`src/rtl/scan_seq_138_pkg.sv`:
```
// Shared types and helpers for the ic138 scan sequencer.
package scan138_pkg;

  typedef enum logic [1:0] {
    IDLE  = 2'd0,
    BLANK = 2'd1,
    DRIVE = 2'd2
  } state_t;

  // {G1, G2a, G2b} patterns for the active-low 3-to-8 decoder
  localparam logic [2:0] DEC_ON  = 3'b100;
  localparam logic [2:0] DEC_OFF = 3'b011;

  function automatic logic [2:0] lowest_set(input logic [7:0] m);
    logic [2:0] r;
    r = '0;
    for (int i = 7; i >= 0; i--) begin
      if (m[i]) r = 3'(i);
    end
    return r;
  endfunction

endpackage

```
`src/rtl/scan_seq_138_if.sv`:
```
// Control/status bundle between a scan controller and the ic138 sequencer.
// start/stop are plain levels sampled on every rising edge (no ready/ack);
// all outputs are registered and valid for the whole cycle after an edge.
interface scan_seq_138_if
  import scan138_pkg::*;
#(
  parameter int DWELL_W = 8
);
  logic               start;
  logic               stop;
  logic [DWELL_W-1:0] dwell;
  logic [7:0]         chan_mask;
  logic [2:0]         sel;
  logic               G1;
  logic               G2a;
  logic               G2b;
  logic               busy;
  logic               chan_done;
  logic               frame_done;
  state_t             state;

  modport master (
    output start, stop, dwell, chan_mask,
    input  sel, G1, G2a, G2b, busy, chan_done, frame_done, state
  );

  modport slave (
    input  start, stop, dwell, chan_mask,
    output sel, G1, G2a, G2b, busy, chan_done, frame_done, state
  );
endinterface

```
`src/rtl/scan_seq_138_next_chan_find.sv`:
```
// Finds the next enabled channel above cur; wraps to the lowest enabled one.
module next_chan_find
  import scan138_pkg::*;
(
  input  logic [7:0] mask,
  input  logic [2:0] cur,
  output logic [2:0] nxt,
  output logic       wrap
);
  always_comb begin
    nxt  = lowest_set(mask);
    wrap = 1'b1;
    // Descending scan so the last hit is the closest bit above cur
    for (int i = 7; i >= 0; i--) begin
      if (mask[i] && (3'(i) > cur)) begin
        nxt  = 3'(i);
        wrap = 1'b0;
      end
    end
  end
endmodule

```
`src/rtl/scan_seq_138.sv`:
```
// Scan sequencer driving ic138 select/enable pins: BLANK gap, then DRIVE for
// dwell cycles, per enabled channel in ascending order.
module scan_seq_138
  import scan138_pkg::*;
#(
  parameter int DWELL_W      = 8,
  parameter int BLANK_CYCLES = 2
) (
  input  logic            clk,
  input  logic            rst_n,
  scan_seq_138_if.slave   bus
);
  localparam int BW = (BLANK_CYCLES > 1) ? $clog2(BLANK_CYCLES) : 1;
  localparam logic [BW-1:0]      BLANK_LAST = BW'(BLANK_CYCLES - 1);
  localparam logic [DWELL_W-1:0] ONE        = DWELL_W'(1);

  state_t             state;
  logic [7:0]         mask_q;
  logic [DWELL_W-1:0] dwell_q;
  logic [DWELL_W-1:0] cnt;
  logic [BW-1:0]      blank_cnt;
  logic [2:0]         sel_r;
  logic [2:0]         dec_r;
  logic               busy_r;
  logic               chan_done_r;
  logic               frame_done_r;

  logic [2:0]         nxt;
  logic               wrap;
  logic [DWELL_W-1:0] dwell_last;

  next_chan_find u_next (
    .mask (mask_q),
    .cur  (sel_r),
    .nxt  (nxt),
    .wrap (wrap)
  );

  // A dwell of 0 behaves as 1, so the final DRIVE count is max(dwell,1)-1
  assign dwell_last = (dwell_q == '0) ? '0 : (dwell_q - ONE);

  always_ff @(posedge clk) begin
    if (!rst_n) begin
      state        <= IDLE;
      mask_q       <= '0;
      dwell_q      <= '0;
      cnt          <= '0;
      blank_cnt    <= '0;
      sel_r        <= '0;
      dec_r        <= DEC_OFF;
      busy_r       <= 1'b0;
      chan_done_r  <= 1'b0;
      frame_done_r <= 1'b0;
    end else begin
      chan_done_r  <= 1'b0;
      frame_done_r <= 1'b0;
      case (state)
        IDLE: begin
          if (bus.start && (bus.chan_mask != 8'h00)) begin
            mask_q    <= bus.chan_mask;
            dwell_q   <= bus.dwell;
            sel_r     <= lowest_set(bus.chan_mask);
            blank_cnt <= '0;
            busy_r    <= 1'b1;
            state     <= BLANK;
          end
        end
        BLANK: begin
          if (bus.stop) begin
            dec_r  <= DEC_OFF;
            busy_r <= 1'b0;
            state  <= IDLE;
          end else if (blank_cnt == BLANK_LAST) begin
            dec_r        <= DEC_ON;
            cnt          <= '0;
            chan_done_r  <= (dwell_last == '0);
            frame_done_r <= (dwell_last == '0) && wrap;
            state        <= DRIVE;
          end else begin
            blank_cnt <= blank_cnt + BW'(1);
          end
        end
        DRIVE: begin
          if (bus.stop) begin
            dec_r  <= DEC_OFF;
            busy_r <= 1'b0;
            state  <= IDLE;
          end else if (cnt == dwell_last) begin
            dec_r     <= DEC_OFF;
            blank_cnt <= '0;
            if (!wrap) begin
              sel_r <= nxt;
              state <= BLANK;
            end else begin
              // Frame boundary: pick up the caller's current mask and dwell
              mask_q  <= bus.chan_mask;
              dwell_q <= bus.dwell;
              if (bus.chan_mask == 8'h00) begin
                busy_r <= 1'b0;
                state  <= IDLE;
              end else begin
                sel_r <= lowest_set(bus.chan_mask);
                state <= BLANK;
              end
            end
          end else begin
            cnt          <= cnt + ONE;
            chan_done_r  <= (cnt == dwell_last - ONE);
            frame_done_r <= (cnt == dwell_last - ONE) && wrap;
          end
        end
        default: state <= IDLE;
      endcase
    end
  end

  assign bus.sel        = sel_r;
  assign bus.G1         = dec_r[2];
  assign bus.G2a        = dec_r[1];
  assign bus.G2b        = dec_r[0];
  assign bus.busy       = busy_r;
  assign bus.chan_done  = chan_done_r;
  assign bus.frame_done = frame_done_r;
  assign bus.state      = state;
endmodule
```
`src/flat_wrapper.sv`:
```
// flat-port wrapper written by rule: the top's interface ports become plain ports
module scan_seq_138_flat import scan138_pkg::*;
#(
  parameter int DWELL_W      = 8,
  parameter int BLANK_CYCLES = 2
)
  (clk, rst_n, bus_start, bus_stop, bus_dwell, bus_chan_mask, bus_sel, bus_G1, bus_G2a, bus_G2b, bus_busy, bus_chan_done, bus_frame_done, bus_state);
  scan_seq_138_if #(.DWELL_W(DWELL_W)) bus_i ();
  input  logic clk;
  input  logic rst_n;
  input wire logic [$bits(bus_i.start)-1:0] bus_start;
  input wire logic [$bits(bus_i.stop)-1:0] bus_stop;
  input wire logic [$bits(bus_i.dwell)-1:0] bus_dwell;
  input wire logic [$bits(bus_i.chan_mask)-1:0] bus_chan_mask;
  output wire logic [$bits(bus_i.sel)-1:0] bus_sel;
  output wire logic [$bits(bus_i.G1)-1:0] bus_G1;
  output wire logic [$bits(bus_i.G2a)-1:0] bus_G2a;
  output wire logic [$bits(bus_i.G2b)-1:0] bus_G2b;
  output wire logic [$bits(bus_i.busy)-1:0] bus_busy;
  output wire logic [$bits(bus_i.chan_done)-1:0] bus_chan_done;
  output wire logic [$bits(bus_i.frame_done)-1:0] bus_frame_done;
  output wire logic [$bits(bus_i.state)-1:0] bus_state;
  assign bus_i.start = bus_start;
  assign bus_i.stop = bus_stop;
  assign bus_i.dwell = bus_dwell;
  assign bus_i.chan_mask = bus_chan_mask;
  assign bus_sel = bus_i.sel;
  assign bus_G1 = bus_i.G1;
  assign bus_G2a = bus_i.G2a;
  assign bus_G2b = bus_i.G2b;
  assign bus_busy = bus_i.busy;
  assign bus_chan_done = bus_i.chan_done;
  assign bus_frame_done = bus_i.frame_done;
  assign bus_state = bus_i.state;
  scan_seq_138 #(.DWELL_W(DWELL_W), .BLANK_CYCLES(BLANK_CYCLES)) u_core (.clk(clk), .rst_n(rst_n), .bus(bus_i));
endmodule
```
`config.mk`:
```
export PLATFORM = asap7
export DESIGN_NAME = scan_seq_138_flat
export DESIGN_NICKNAME = d
export VERILOG_FILES = /design/src/rtl/scan_seq_138_pkg.sv /design/src/rtl/scan_seq_138_if.sv /design/src/rtl/scan_seq_138_next_chan_find.sv /design/src/rtl/scan_seq_138.sv /design/src/flat_wrapper.sv
export SDC_FILE = /design/constraint.sdc
export NUM_CORES = 1
export LEC_CHECK = 0
export BUFFER_PORTS_ARGS = -buffer_cell BUFx2_ASAP7_75t_R
export CAP_MARGIN = 0
export CORE_UTILIZATION = 55
export CORNER = BC
export CTS_CLUSTER_DIAMETER = 10
export DETAILED_ROUTE_END_ITERATION = 7
export PLACE_DENSITY = 0.77
export RECOVER_POWER = 50
export SLEW_MARGIN = 20
export SYNTH_ARGS = -nofsm -noshare
export SYNTH_HDL_FRONTEND = slang
export SYNTH_SLANG_ARGS = --single-unit
```
`constraint.sdc`:
```
# times in ps, capacitances in fF
create_clock -name clk -period 400 [get_ports clk]
set_input_delay 0 -clock clk [delete_from_list [all_inputs] [get_ports clk]]
set_output_delay 0 -clock clk [all_outputs]
set_load 2 [all_outputs]
```
# After elaboration in Yosys (flattened, before gate mapping)
# Cells that the tools add are included.
[op_classes]
n_addsub = 4
order_cmp = 7
eq_ne = 17
muxes = 88
reduce_logical = 25
[op_table]
columns = ["cell", "count"]
rows = [
  ["$mux 8", 13],
  ["$mux 3", 32],
  ["$pmux 8 s2", 3],
  ["$mux 1", 27],
  ["$logic_not 8->1", 3],
  ["$reduce_and 5->1", 4],
  ["$eq 8x8->1", 2],
  ["$sub 8x1->8 const B", 2],
  ["$gt 3x3->1 const A", 4],
  ["$mux 2", 6],
  ["$ne 3x2->1 const B", 4],
  ["$pmux 3 s2", 2],
  ["$logic_and 1x1->1", 10],
  ["$add 8x1->8 const B", 1],
  ["$ne 2x1->1 const B", 4],
  ["$ne 2x2->1 const B", 4],
  ["$reduce_bool 8->1", 1],
  ["$gt 2x3->1 const A", 2],
  ["$pmux 1 s3", 2],
  ["$pmux 2 s3", 1],
  ["$reduce_and 3->1", 2],
  ["$reduce_and 6->1", 1],
  ["$pmux 1 s2", 2],
  ["$reduce_bool 2->1", 2],
  ["other kinds (7)", 7],
]
[totals]
ff_bits = 36
input_bits = 20
output_inout_bits = 11
wordCells = 151

# Longest topological paths before layout
[depth]
depth_word = 19
depth_mapped = 12
mapped_depth_nobuf = 9

# Modules after synthesis
# From an unflattened synthesis, not the netlist that was laid out.
[unflattened]
hier_cells = 359
hier_area_um2 = 40.882
[by_module_without_submodules]
columns = ["mod", "instances", "cells_each", "area_each_um2", "seq_area_each_um2"]
rows = [
  ["scan_seq_138", 1, 312, 36.785, 10.206],
  ["next_chan_find", 1, 47, 4.097, 0.000],
]

# Least setup slack after synthesis
# Ideal clock, no wire load.
[synth_path]
path_type = "flip-flop to flip-flop"
from = "register u_core.dwell_q[4]"
to = "register u_core.mask_q[2]"
setup_ps = 15.2
t_arrival_ps = 262.8
t_required_ps = 384.8
setup_slack_ps = 122.0
stages_incl_launch_ff = 13
cell_sequence = "DFFHQNx1 -> BUFx6f -> AND5x2 -> BUFx6f -> AO22x2 -> XNOR2x1 -> AND4x2 -> AOI21x1 -> AO21x2 -> OR2x6 -> BUFx12f -> NAND2x1 -> OA211x2"
[synth_between]
elab_chain_len = 5
[synth_rtl]
columns = ["item", "line_no", "rtl"]
rows = [
  ["start, declared", "scan_seq_138.sv:19", "logic [DWELL_W-1:0] dwell_q;"],
  ["start signal, assigned", "scan_seq_138.sv:61", "dwell_q <= bus.dwell;"],
  ["start signal, assigned", "scan_seq_138.sv:97", "dwell_q <= bus.dwell;"],
  ["$sub 8x1->8 or $logic_not 8->1 (tied branches)", "scan_seq_138.sv:40", "assign dwell_last = (dwell_q == '0) ? '0 : (dwell_q - ONE);"],
  ["$mux 8 *", "scan_seq_138.sv:40", ""],
  ["$eq 8x8->1 *", "scan_seq_138.sv:88", "end else if (cnt == dwell_last) begin"],
  ["$ne 2x1->1 (no line) *", "-", ""],
  ["$reduce_and 5->1 (no line) *", "-", ""],
  ["end signal, assigned", "scan_seq_138.sv:60", "mask_q <= bus.chan_mask;"],
  ["end signal, assigned", "scan_seq_138.sv:96", "mask_q <= bus.chan_mask;"],
  ["end, declared", "scan_seq_138.sv:18", "logic [7:0] mask_q;"],
]
# Mark *: on every way between the ends. The rest lies on a longest branch, timed or not.
# A chain may end at the register's enable or synchronous reset.

# Worst setup path after layout
[layout_path]
from = "register u_core.dwell_q[2]"
to = "register u_core.mask_q[5]"
# Same word-level chain as after synthesis.

==> flow_summary.yaml <==
run_status:
  status: "finished, final reports clean"
synthesis:
  avgSynthCellArea_um2: 0.121
  synth_top_area_share_pct: 27.4
  synth_warnings: 1
  syn-num-nets: 328
  synth_area_leaders: "DFFHQNx1 (27%), OA211x2 (7.5%), NAND2x1 (6.3%)"
  yosysSeqAreaShare_pct: 27.4
  synth_top_area_cell: "DFFHQNx1"
  synth.distinct_cells: 36
  syn_inst: 308
  synth_seq_cells: 35
  synth_area_um2: 37.3
setup_path:
  cp_data_required_time_ps: 430
  worstSetupEndpointType: "flip-flop"
  slowest_delay_ps: 68
  path_max_fanout: 32
  worstPathCellList: "AND5x1 -> AND5x1 -> OA31x2 -> OA211x2 -> AOI21x1 -> AO21x1 -> OR2x2 -> NAND2x1 -> OA211x2"
  cp_slowest_cell: "DFFHQNx1"
  critical_path_class: "reg2reg"
  worstPathArrival_ps: 383
  critPathLaunchType: "flip-flop"
sta:
  relSlewSlack_pct: 66.4
  slew_viol_final: 0
  rsz0062_at_grt: "false"
  fmax_mhz: 2840
  max_slew.worst_pin.slew_ps: 107
  hold_violations: 0
  fin_crit_sh_pct: 88.1
  finalSetupViolCount: 0
  min_period_ps: 352
  tns_ps: 0
  clock_skew_ps: 3.02
clocking:
  clock_latency_ps: 38
  htree_num_levels: 2
  cts_tree: "done"
  cts_made_buffers: 5
  cts_setup_buffers: 0
  cts_resized: 0
  clock-sinks: 35
  cts_max_path_buffers: 2
  cts_root_buffer: "BUFx2"
  clk_pin_slew_ps: 22
global_route:
  grt_max_degree: 35
  overflow: 0
  grt_pass1_wl_mm: 1.11
  grt_pass1_vias: 2573
  grt.total_usage_pct: 8.22
detailed_routing:
  ant_nets: 0
  drc: 0
  wl_um: 659
  drtIter0Drc: 39
  dr.pass1.iters: 4
  drt-vias-per-instance: 6.72
  detail_route.wl_per_cell_um: 1.59
  vias: 2788
die:
  coreArea_um2: 66.0
  num_rows: 30
  die_width_um: 10.2
  die_area_um2: 105
  io_pins: 31
  die_height_um: 10.2
  start_util_pct: 56.4
layout:
  syn2layout_area_growth_pct: 11.2
  drive_above_1_share_pct: 43.4
  fin_area_um2: 41.5
  utilization_pct: 62.8
  fill_cells: 370
  layout.nets: 376
  n_antenna_cell: 0
  stdcell_count: 415
place:
  place_inst: 376
  dpl_cell_area_um2: 38.9
  routabilityCongestion: 0.532
  post-dp-hpwl_um: 481
  io_buffers: 30
power_and_ir_drop:
  ir_drop_mv: 1.75
  power_leakage_nw: 26.0
  p_per_area_nw_per_um2: 8330
hold_path:
  min_path_type: "in2reg"
flow_run:
  maxCapViolCount: 0
[cell usage after synthesis, drive strengths merged]
cell type and instances:
AO21 27, AO32 1, AND2 15, AO22 1
OA33 1, OA31 2, XNOR2 14, NAND2 27
OR2 5, AOI22 2, AND3 12, DFFHQN 35
OA21 18, BUF 23, XOR2 3, OAI21 9
AO31 1, AO221 2, NOR2 10, INV 36
OR4 2, AND4 12, OR3 11, AND5 3
OA211 24, AOI21 9, NAND3 3
[per-stage QoR]
stage	total power (W)	setup slack (ps)	hold WS, ps
floorplan	0.000277	122	-0.377
global placement	0.000282	79.0	22.4
detailed placement	0.000282	75.9	22.5
CTS	0.000346	77.4	1.86
global route	0.000356	39.2	2.44
finish	0.000345	47.6	0.178
[flip-flops by register name (all words and copies together) (netlist names)]
signal and cells:
u_core.cnt 8, u_core.bus.state 2, u_core.bus.chan_done 1, u_core.bus.frame_done 1
u_core.bus.busy 1, u_core.dec_r 2, u_core.bus.sel 3, u_core.mask_q 8
u_core.dwell_q 8, u_core.blank_cnt 1
[path summary, 6_finish.rpt]
check                                       start                   end  slack [ps]  depth (start not counted)
worst min-delay path                        rst_n  u_core.bus.chan_done         0.2                          2
worst max register to register  u_core.dwell_q[2]      u_core.mask_q[5]          48                          9
worst min register to register    u_core.dec_r[2]       u_core.dec_r[2]          37                          1
worst max-delay path            u_core.dwell_q[2]      u_core.mask_q[5]          48                          9
[area by class of cell]
cell class                      count  area (µm²)  area share [%]
Multi-Input combinational cell    214        22.8            55.0
Tap cell                           60        1.75            4.22
Timing Repair Buffer               64        4.68            11.3
Sequential cell                    35        10.2            24.6
Clock buffer                        6       0.437            1.06
Inverter                           36        1.57            3.80
[critical path: cells and delay by family (launching register included)]
kind / cells / cell delay, ps
compound gates: 5 / 95
flops: 1 / 68
simple gates: 4 / 167
[cells in the final DEF (no fill, tap or decap), types with 3 or more instances in the layout]
cell	count
BUFx2	69
INVx1	36
DFFHQNx1	35
NAND2x1	27
AO21x1	26
OA211x2	24
OA21x2	18
AND2x2	15
XNOR2x2	12
AND3x1	12
AND4x1	11
OR3x1	11
NOR2x1	10
OAI21x1	9
AOI21x1	9
OR2x2	5
AND5x1	3
NAND3x1	3
XOR2x2	3
[power breakdown]
group / switching [W] / leakage [nW] / total [W] / internal, W
Combinational: 0.0000543 / 20.1 / 0.000127 / 0.0000731
Sequential: 0.0000147 / 5.65 / 0.000156 / 0.000142
Clock: 0.0000413 / 0.261 / 0.0000615 / 0.0000201
Total: 0.000110 / 26.0 / 0.000345 / 0.000235
[kinds of logic (layout without fill, tap and decap cells)]
logic type | count (synthesis) | in the layout | share of synthesized area [%]
flops | 35 | 35 | 27.4
buf+inv | 59 | 106 | 10.7
xor+xnor | 17 | 17 | 7.39
simple gates | 100 | 100 | 25.6
compound gates | 97 | 97 | 28.9
[per-layer routing]
layer / share of wire (%) / wire length, µm / global-route usage (%)
M2: 42 / 276 / 19.5
M3: 46 / 304 / 15.9
M4: 10 / 68 / 2.96
M5: 1.5 / 10 / 1.63
M6: 0 / 0 / 0
M7: 0 / 0 / 0
[what timing repair did]
action                                 4_1_cts  5_1_grt
endpoints found under the hold margin       18        0
hold buffers                                33        0
setup endpoints to repair                    0        0
Note: power is estimated with default switching activity, not from simulation.
